--- config.mk ---
export PLATFORM = asap7
export DESIGN_NAME = rv_rr_arbiter
export DESIGN_NICKNAME = d
export VERILOG_FILES = /design/src/rtl/rv_rr_arbiter.sv
export SDC_FILE = /design/constraint.sdc
export NUM_CORES = 1
export LEC_CHECK = 0
export ABC_AREA = 0
export BUFFER_PORTS_ARGS = -buffer_cell BUFx2_ASAP7_75t_R
export CAP_MARGIN = 40
export CORE_MARGIN = 1.5
export CORE_UTILIZATION = 40
export CORNER = BC
export DETAILED_ROUTE_END_ITERATION = 8
export HOLD_SLACK_MARGIN = 3.0
export PLACE_DENSITY = 0.74
export SLEW_MARGIN = 20
export SYNTH_ARGS = -nofsm -noshare
export SYNTH_HDL_FRONTEND = slang
export SYNTH_SLANG_ARGS = --single-unit
--- constraint.sdc ---
# times in ps, capacitances in fF
create_clock -name clock_port -period 170 [get_ports clock_port]
set_clock_uncertainty 10 [all_clocks]
set_input_delay 8.5 -clock clock_port [delete_from_list [all_inputs] [get_ports clock_port]]
set_output_delay 8.5 -clock clock_port [all_outputs]
set_load 2 [all_outputs]
--- src/rtl/rv_rr_arbiter.sv ---
// Three-requester round-robin arbiter onto a single ready/valid sink.
// Grants are held for up to BURST_LEN beats; output passes through a one-entry register stage.
module rv_rr_arbiter #(
    parameter int unsigned DATA_WIDTH = 8,
    parameter int unsigned BURST_LEN  = 4
) (
    input  logic                  clock_port,
    input  logic                  reset_port,
    input  logic [DATA_WIDTH-1:0] input0_data,
    input  logic                  input0_valid,
    output logic                  input0_ready,
    input  logic [DATA_WIDTH-1:0] input1_data,
    input  logic                  input1_valid,
    output logic                  input1_ready,
    input  logic [DATA_WIDTH-1:0] input2_data,
    input  logic                  input2_valid,
    output logic                  input2_ready,
    output logic [DATA_WIDTH-1:0] output_port_data,
    output logic                  output_port_valid,
    input  logic                  output_port_ready,
    output logic [1:0]            grant_port
);

    typedef enum logic {IDLE, GRANT} state_t;

    localparam logic [7:0] BURST_LAST = 8'(BURST_LEN);
    localparam logic [1:0] NO_GRANT   = 2'd3;

    state_t                  state, state_nxt;
    logic [1:0]              grant_q, grant_nxt;
    logic [1:0]              last_grant, last_nxt;
    logic [7:0]              beat_cnt, beat_nxt, beat_inc;
    logic [3:0]              valid_vec;
    logic [1:0]              scan_first, scan_second, winner;
    logic                    any_valid;
    logic                    grant_valid;
    logic [DATA_WIDTH-1:0]   grant_data;
    logic                    slot_free;
    logic                    load;
    logic                    out_valid_q;
    logic [DATA_WIDTH-1:0]   out_data_q;

    function automatic logic [1:0] rr_next(input logic [1:0] idx);
        return (idx == 2'd2) ? 2'd0 : idx + 2'd1;
    endfunction

    assign valid_vec = {1'b0, input2_valid, input1_valid, input0_valid};
    assign any_valid = |valid_vec;
    assign slot_free = !out_valid_q || output_port_ready;
    assign beat_inc  = beat_cnt + 8'd1;

    // Round-robin scan order: last_grant+1, last_grant+2, then last_grant itself.
    always_comb begin
        scan_first  = rr_next(last_grant);
        scan_second = rr_next(scan_first);
        if (valid_vec[scan_first])
            winner = scan_first;
        else if (valid_vec[scan_second])
            winner = scan_second;
        else
            winner = last_grant;
    end

    always_comb begin
        grant_valid = 1'b0;
        grant_data  = '0;
        case (grant_q)
            2'd0: begin grant_valid = input0_valid; grant_data = input0_data; end
            2'd1: begin grant_valid = input1_valid; grant_data = input1_data; end
            2'd2: begin grant_valid = input2_valid; grant_data = input2_data; end
            default: begin grant_valid = 1'b0; grant_data = '0; end
        endcase
    end

    always_ff @(posedge clock_port or negedge reset_port) begin
        if (!reset_port) begin
            state      <= IDLE;
            grant_q    <= NO_GRANT;
            last_grant <= 2'd2;
            beat_cnt   <= '0;
        end else begin
            state      <= state_nxt;
            grant_q    <= grant_nxt;
            last_grant <= last_nxt;
            beat_cnt   <= beat_nxt;
        end
    end

    always_comb begin
        state_nxt = state;
        grant_nxt = grant_q;
        last_nxt  = last_grant;
        beat_nxt  = beat_cnt;
        load      = 1'b0;
        case (state)
            IDLE: begin
                if (any_valid) begin
                    state_nxt = GRANT;
                    grant_nxt = winner;
                    last_nxt  = winner;
                    beat_nxt  = '0;
                end
            end
            GRANT: begin
                // A granted requester dropping valid forfeits the remainder of its burst.
                if (!grant_valid) begin
                    state_nxt = IDLE;
                    grant_nxt = NO_GRANT;
                end else if (slot_free) begin
                    load     = 1'b1;
                    beat_nxt = beat_inc;
                    if (beat_inc == BURST_LAST) begin
                        state_nxt = IDLE;
                        grant_nxt = NO_GRANT;
                    end
                end
            end
            default: begin
                state_nxt = IDLE;
                grant_nxt = NO_GRANT;
            end
        endcase
    end

    always_comb begin
        input0_ready = (state == GRANT) && (grant_q == 2'd0) && slot_free;
        input1_ready = (state == GRANT) && (grant_q == 2'd1) && slot_free;
        input2_ready = (state == GRANT) && (grant_q == 2'd2) && slot_free;
        grant_port   = grant_q;
    end

    always_ff @(posedge clock_port or negedge reset_port) begin
        if (!reset_port) begin
            out_valid_q <= 1'b0;
            out_data_q  <= '0;
        end else if (load) begin
            out_valid_q <= 1'b1;
            out_data_q  <= grant_data;
        end else if (out_valid_q && output_port_ready) begin
            out_valid_q <= 1'b0;
        end
    end

    assign output_port_valid = out_valid_q;
    assign output_port_data  = out_data_q;

endmodule

==> impl_metrics.ini, run 1 <==
[place]
gp_congestion = 0.512
postPlaceCellArea_um2 = 26.5
dp_cells = 274
hpwl_um = 359
io_buffers = 43

[clock_network]
htree_num_levels = 1
cts_buffers = 3
cts.sinks = 22
clkTransAtPathRegs_ps = 31
cts-root-buf = BUFx2
cts_tree = done
clk_path_buf_depth = 2
clock_latency_ps = 36

[timing]
maxSlewViolCount = 0
rsz0062_at_grt = true
period_needed_ps = 184
setup-violations-final = 22
finalCritPeriodShare = 1.08
setup_ws_ps = -14.4
slew_headroom = 0.759
clock.fmax_ghz = 5.42
worst_slew_pin_slew_ps = 77.0
final_hold_viol_count = 0

[yosys]
synth_top_area_frac = 0.425
ys_seq_area_frac = 0.425
synth_area_leaders = DFFASRHQNx1 (43%), AO21x1 (8.0%), OA21x2 (6.2%)
syn-cell-area_um2 = 19.6
syn_area_per_cell_um2 = 0.134
synthCells = 146
yosys_warnings = 1
synth_top_area_cell = DFFASRHQNx1
synth_seq_cells = 22
ys_types = 23

[floorplanning]
io_pins = 44
die_w_um = 10.0
num_rows = 25
die_area_um2 = 100
core_area_um2 = 47.0
start_util = 0.417
die_y_um = 10.0

[drt]
ant_nets = 0
wl_um = 513
drt_pre_antenna_iters = 2
post_drt_wl_per_cell_um = 1.60
viasPerCell = 5.80
vias = 1857
drc_errors = 0
drt_iter0_markers = 10

[power_and_ir_drop]
power.total_mw = 1.27
leakage_nw = 17.0
power_density_nw_per_um2 = 41100
ir_drop_uv = 7990

[final_layout]
antennaDiodeCount = 0
area_growth_pct = 57.5
postLayoutCoreUtil = 0.657
stdcell_area_um2 = 30.9
final_cells = 320
drive_gt1_frac = 0.530
fin_nets = 301

[grt]
globalRoute.totalOverflow = 0
grtUsageTotal = 0.0638
grt_pass1_vias = 1842
grt_max_degree = 23
grt_pass1_wl_um = 814

[worst_hold_path]
hold_class = input pin to flop

[flow_run]
max_cap_violations = 0

[setup_path]
cp-end-kind = flop
crit_arrival_ps = 199
critical_path_required_ps = 185
cp_max_fo = 5
start_kind = flop
crit_type = flop to flop

[outcome]
outcome = complete, but fails checks
violations = negative setup slack
per-stage QoR:
stage	hold slack (ps)	setup slack (ps)	TNS, ps
floorplan	-27.3	-22.8	-139
global placement	9.14	-11.6	-149
detailed placement	9.69	-13.0	-170
CTS	3.02	-14.8	-214
global route	6.32	-20.6	-349
finish	7.60	-14.4	-228
cells in the final DEF (no fill, tap or decap), types with 4 or more instances in the layout:
| cell | synthesis | layout |
|---|---|---|
| INVx1 | 19 | 18 |
| AO21x1 | 18 | 18 |
| NOR2x1 | 7 | 5 |
| OR3x1 | 8 | 8 |
| BUFx3 | 1 | 24 |
| AOI21x1 | 6 | 6 |
| AND3x1 | 7 | 7 |
| OA211x2 | 4 | 4 |
| AO221x1 | 8 | 8 |
| DFFASRHQNx1 | 22 | 22 |
| OA21x2 | 12 | 12 |
| BUFx2 | 5 | 75 |
| AND2x2 | 11 | 9 |
| TIEHIx1 | 1 | 22 |
| BUFx6f | 0 | 9 |
| OAI21x1 | 6 | 6 |
power by group:
part / switching (mW) / total, mW / internal [mW]
Sequential: 0.0496 / 0.334 / 0.285
Combinational: 0.389 / 0.843 / 0.454
Clock: 0.0638 / 0.0914 / 0.0276
cells in the mapped netlist:
cell         count
DFFASRHQNx1     22
AO221x1          8
AO22x1           1
OR3x1            8
NOR2x1           7
AND2x2          11
AOI22x1          1
OAI21x1          6
AND3x1           7
INVx1           19
AOI21x1          6
BUFx3            1
OR5x2            1
OR2x2            2
OA21x2          12
OR3x2            1
AO21x1          18
AND4x1           1
OA211x2          4
NAND2x1          3
AOI211x1         1
BUFx2            5
TIEHIx1          1
state kept, by name, summed over array words and instances, names as in the netlist:
register,flops
beat_cnt,8
output_port_data,8
grant_port,2
last_grant,2
output_port_valid,1
state,1
repair_timing:
item / 4_1_cts / 5_1_grt
resized for setup: 15 / 11
hold endpoints to repair: 31 / 2
setup endpoints to repair: 22 / 23
hold buffers: 32 / 1
setup buffers: 6 / 3
pin swaps: 13 / 6
layer usage:
metal / global-route usage / wire length [um]
M7: 0 / 0
M2: 0.116 / 167
M3: 0.144 / 281
M4: 0.0159 / 32
M5: 0.0304 / 32
M6: 0 / 0
worst max-delay path, stage by stage (launching register included):
cell	delay (ps)
DFFASRHQNx1	49
BUFx3	17
AOI21x1	8
OR3x1	28
NOR2x1	16
BUFx6f	16
AO21x1	13
OA21x2	15
path summary, 6_finish.rpt:
check                               from            end  cells after the start  slack (ps)
max                        grant_port[0]    beat_cnt[5]                      7         -14
min                         input2_valid    beat_cnt[2]                      5           8
max reg2reg                grant_port[0]    beat_cnt[5]                      7         -14
min reg2reg                last_grant[0]  last_grant[0]                      1          39
max in group asynchronous     reset_port  last_grant[1]                      5          97
min in group asynchronous     reset_port  last_grant[0]                      5          14
kinds of logic after synthesis:
kind of cell / synth area share
buf+inv: 0.0654
compound gates: 0.320
flops: 0.425
simple gates: 0.187
other cells: 0.00223
cell type report:
type	instances	area, um^2
inverter	19	0.904
tap	50	1.46
clock buffer	3	0.219
clock inverter	1	0.0729
multi-input combinational	98	10.3
fill	245	16.1
tie	22	0.962
sequential	22	8.34
timing repair buffer	105	8.66
(Power assumes the default switching activity.)
==> run 2, diff against run 1 <==
ABC_AREA = 1   (was 0)
==> impl_metrics.ini, run 2 <==
[final_layout]
antennaDiodeCount = 0
fin_nets = 328
area_growth_pct = 59.9
drive_gt1_frac = 0.519
stdcell_area_um2 = 32.9
layout_common_cells = BUFx2 (91), BUFx3 (28), INVx1 (23), DFFASRHQNx1 (22), TIEHIx1 (22)
final_cells = 349
final_common_cell = BUFx2

[floorplanning]
start_util = 0.411
num_rows = 26
io_pins = 44
die_y_um = 10.2
die_area_um2 = 104
core_area_um2 = 50.0
die_w_um = 10.2

[yosys]
synth_area_leaders = DFFASRHQNx1 (41%), NAND2x1 (5.9%), AO221x1 (5.7%)
synth_top_area_frac = 0.405
synth_seq_cells = 22
synthArstFlopShare = 1.00
yosys_warnings = 1
ys_types = 24
synthSimpleGateAreaFrac = 0.246
synth_comb_area_leader = compound AO/OA/AOI/OAI gates
ys_seq_area_frac = 0.405
syn_area_per_cell_um2 = 0.135
synth_top_area_cell = DFFASRHQNx1
synth_flop_cell = DFFASRHQNx1
synth-xor-area-share = 0.0156
synthCells = 153
synth_most_common_cell = INVx1
synth_compound_area_frac = 0.258
netlist_top_cells_count = INVx1 (23), DFFASRHQNx1 (22), NAND2x1 (14)
syn-cell-area_um2 = 20.6
synth_adder_area_share = 0

[drt]
drc_errors = 0
ant_nets = 0
routed-wl-m4_um = 46
vias = 1938
wl_m3_um = 260
drt_iter0_markers = 45
viasPerCell = 5.55
wirelength_m2_um = 168
post_drt_wl_per_cell_um = 1.52
wl_um = 530
drt_pre_antenna_iters = 4

[setup_path]
path_buf_inv = 3
reg2reg_to = output_port_data[1]
worstReg2RegStart = grant_port[1]
worst_path_max_delay_cell = DFFASRHQNx1
worst_path_most_repeated_cell = BUFx3
critical_path_required_ps = 187
crit_type = flop to flop
reg2regPathDepth = 9
crit_family = flip-flops
crit_arrival_ps = 207
start_kind = flop
max_stage_delay_ps = 50
rrSetupSlack_ps = -21
cp_max_fo = 8
cp-end-kind = flop
critical_path.cell_chain = BUFx3 > INVx3 > NOR2x2 > NAND2x1 > AOI21x1 > OAI21x1 > BUFx3 > AND2x2 > AO21x1

[grt]
grt_pass1_vias = 1871
grtUsageTotal = 0.0659
globalRoute.totalOverflow = 0
grt_max_degree = 23
grt_pass1_wl_um = 851

[clock_network]
cts_buffers = 3
clkTransAtPathRegs_ps = 30
cts-root-buf = BUFx2
cts.sinks = 22
clk_path_buf_depth = 2
cts_tree = done
htree_num_levels = 1
clock_latency_ps = 36

[place]
hpwl_um = 369
gp_congestion = 0.548
dp_cells = 291
postPlaceCellArea_um2 = 28.2
io_buffers = 43

[timing]
maxSlewViolCount = 0
slew_headroom = 0.766
worst_slew_pin_slew_ps = 75.0
timing.hold.ws_ps = 5.19
clock.fmax_ghz = 5.25
finalCritPeriodShare = 1.12
setup_ws_ps = -20.6
period_needed_ps = 191
rsz0062_at_grt = true
final_hold_viol_count = 0
setup_tns_ps = -363
setup-violations-final = 22

[power_and_ir_drop]
power_density_nw_per_um2 = 36700
ir_drop_uv = 8940
leakage_nw = 18.0
power.total_mw = 1.21

[worst_hold_path]
min_from = input0_valid
hold-path-endpoint = grant_port[0]
hold_class = input pin to flop
min_path_cells = 7

[outcome]
violations = negative setup slack
outcome = complete, but fails checks

[flow_run]
max_cap_violations = 0
## run 2: power by group
group	total [mW]	switching (mW)	internal [mW]	leakage (nW)
registers	0.301	0.0419	0.259	2.40
logic	0.815	0.406	0.409	15.5
clock network	0.0918	0.0643	0.0276	0.179
## run 2: worst register-to-register path, delay by kind of cell (launching register included)
kind | cells | stage delay, ps
AOI/OAI and AO/OA | 3 | 37
buffers and inverters | 3 | 49
DFF | 1 | 50
and+or+nand+nor | 3 | 34
## run 2: cells by family (layout without fill, tap and decap cells)
group,Yosys count,count (layout)
other,1,22
flip-flops,22,22
AND/OR/NAND/NOR,53,53
XOR/XNOR,2,2
buffers and inverters,29,152
AO/OA/AOI/OAI,46,46
## run 2: final cells by class
cell class / count / area, um^2
tie cells: 22 / 0.962
fillers: 247 / 17.1
clock buffers: 3 / 0.219
multi-input cells: 101 / 10.9
repair buffers: 122 / 9.71
clock inverters: 1 / 0.0729
inverters: 26 / 1.22
well taps: 52 / 1.52
flip-flops and latches: 22 / 8.34
## run 2: worst max path at each step
stage	start	to	cells after the start
2_1_floorplan	grant_port[0]	beat_cnt[1]	8
3_3_place_gp	grant_port[0]	beat_cnt[1]	9
3_5_place_dp	grant_port[0]	beat_cnt[1]	9
4_1_cts	grant_port[0]	input2_ready	6
5_1_grt	grant_port[1]	output_port_data[3]	9
6_report	grant_port[1]	output_port_data[1]	9
## run 2: layer usage
| layer | share of wire | vias up | GRT usage |
|---|---|---|---|
| M7 | 0 | - | 0 |
| M6 | 0 | 0 | 0 |
| M5 | 0.10 | 2 | 0.0370 |
| M4 | 0.087 | 44 | 0.0164 |
| M3 | 0.49 | 121 | 0.135 |
| M2 | 0.32 | 992 | 0.133 |
| M1 | - | 779 | - |
## run 2: timing repair
item	CTS	global route
hold buffers	47	0
setup buffers	6	2
resized for setup	7	6
pin swaps	6	12
endpoints found under the setup margin	22	22
endpoints found under the hold margin	43	0
## run 2: metrics by stage
stage / worst slack [ps] / util
after CTS: -19.8 / 0.653
final: -20.6 / 0.658
after global placement: -16.6 / 0.563
after detailed placement: -18.5 / 0.563
after floorplan: -44.9 / -
after global routing: -27.5 / 0.658
==> run 3, diff against run 2 <==
CORE_MARGIN = 2.5   (was 1.5)
SETUP_SLACK_MARGIN = 15.0   (was unset)
==> impl_metrics.ini, run 3 (synthesis gave the netlist of run 2 again) <==
[grt]
grt_pass1_wl_um = 1010
grt_pass1_vias = 2034
grt_max_degree = 23
use_m2 = 0.0913
use_m4 = 0.0152
use_m3 = 0.121
globalRoute.totalOverflow = 0
grt_busiest_layer = M3
grtUsageTotal = 0.0531

[floorplanning]
core_area_um2 = 48.1
die_y_um = 12.2
die_area_um2 = 148
io_pins = 44
num_rows = 25
start_util = 0.428
die_w_um = 12.2

[power_and_ir_drop]
power_switching_share = 0.407
p_switching_uw = 564
p_seq_frac = 0.220
power.clock.fraction = 0.060
power.total_mw = 1.39
internal_power_uw = 824
leakage_nw = 20.3
ir_drop_uv = 9630
power_density_nw_per_um2 = 39900
pwr-share-comb = 0.721

[final_layout]
stdcell_area_um2 = 34.8
layout_common_cells = BUFx2 (86), BUFx3 (34), INVx1 (23), DFFASRHQNx1 (22), TIEHIx1 (22)
area_growth_pct = 69.2
final_common_cell = BUFx2
fin_nets = 339
drive_gt1_frac = 0.541
antennaDiodeCount = 0

[timing]
setup-violations-final = 22
clock.fmax_ghz = 4.89
final_hold_viol_count = 0
slew_headroom = 0.763
maxSlewViolCount = 0
finalCritPeriodShare = 1.20
setup_ws_ps = -34.6
period_needed_ps = 205
worst_slew_pin_slew_ps = 75.8
timing.hold.ws_ps = 2.46
rsz0062_at_grt = true

[setup_path]
worstReg2RegStart = grant_port[0]
cp_max_fo = 5
reg2reg_to = beat_cnt[3]
reg2regPathDepth = 9
critical_path_required_ps = 182
crit_type = flop to flop
cp-end-kind = flop
crit_arrival_ps = 217
rrSetupSlack_ps = -35
start_kind = flop

[drt]
drc_errors = 0
vias = 2096
drt_pre_antenna_iters = 4
drt_iter0_markers = 55
wl_um = 676
ant_nets = 0
post_drt_wl_per_cell_um = 1.89
viasPerCell = 5.87

[place]
pre_cts_ws_ps = -23.6
postPlaceCellArea_um2 = 28.3
io_buffers = 43
gp_congestion = 0.546
hpwl_um = 412

[outcome]
violations = negative setup slack
outcome = complete, but fails checks

[clock_network]
clkTransAtPathRegs_ps = 27
cts-root-buf = BUFx2
cts_tree = done
cts_buffers = 3
clock_latency_ps = 36
cts.sinks = 22
clk_path_buf_depth = 2
htree_num_levels = 1

[worst_hold_path]
hold_class = input pin to asynchronous set/reset pin

[flow_run]
max_cap_violations = 0
run 3: cell count changes in the layout (fill, tap and decap cells not counted), moves of 2 or more:
cell and change:
BUFx3 +6, NOR2x1 -2, BUFx2 -5, NOR2x2 +2
BUFx6f +11, AND2x2 -5, AND2x4 +5
run 3: power groups by stage:
stage / Sequential (mW) / Combinational (mW) / Clock, mW
after global placement: 0.312 / 0.735 / 0
after CTS: 0.305 / 0.924 / 0.0810
final: 0.305 / 1.00 / 0.0826
after detailed placement: 0.313 / 0.738 / 0
after global routing: 0.310 / 1.04 / 0.0879
after floorplan: 0.327 / 0.478 / 0
run 3: routing by layer:
layer  up-vias  wire [um]  part of all wire
M1         800          -                 -
M2        1073        179              0.26
M3         179        363              0.54
M4          44         72              0.11
M5           0         60             0.089
M6           0          0                 0
M7           -          0                 0
run 3: worst max-delay path by stage:
stage	to	from	cells after the start	slack, ps
3_3_place_gp	beat_cnt[5]	grant_port[1]	8	-22
2_1_floorplan	beat_cnt[1]	grant_port[0]	8	-45
3_5_place_dp	beat_cnt[4]	grant_port[1]	8	-24
4_1_cts	beat_cnt[2]	grant_port[0]	9	-27
6_report	beat_cnt[3]	grant_port[0]	9	-35
5_1_grt	beat_cnt[3]	grant_port[0]	9	-41
run 3: cell type report:
class / instances / area, um^2
Multi-Input combinational cell: 101 / 11.3
Sequential cell: 22 / 8.34
Timing Repair Buffer: 133 / 11.4
Tie cell: 22 / 0.962
Fill cell: 210 / 13.3
Inverter: 26 / 1.21
Tap cell: 50 / 1.46
Clock buffer: 3 / 0.219
run 3: what timing repair did:
action / 4_1_cts / 5_1_grt
setup buffers: 14 / 4
setup endpoints to repair: 24 / 26
hold buffers: 42 / 3
resized for setup: 23 / 6
hold endpoints to repair: 34 / 3
pin swaps: 18 / 8
run 3: stage by stage:
stage	cells	util	setup TNS, ps
5_1_grt	357	0.724	-718
4_1_cts	350	0.706	-426
3_3_place_gp	291	0.589	-351
3_5_place_dp	291	0.589	-376
6_report	357	0.724	-600
2_1_floorplan	174	-	-661
run 3: critical path: stages (launching register included):
cell	delay (ps)
DFFASRHQNx1	45
BUFx3	21
AND3x1	21
AOI21x1	8
AOI21x1	14
OAI21x1	21
OAI21x1	18
BUFx3	20
NAND2x2	6
OAI21x1	5
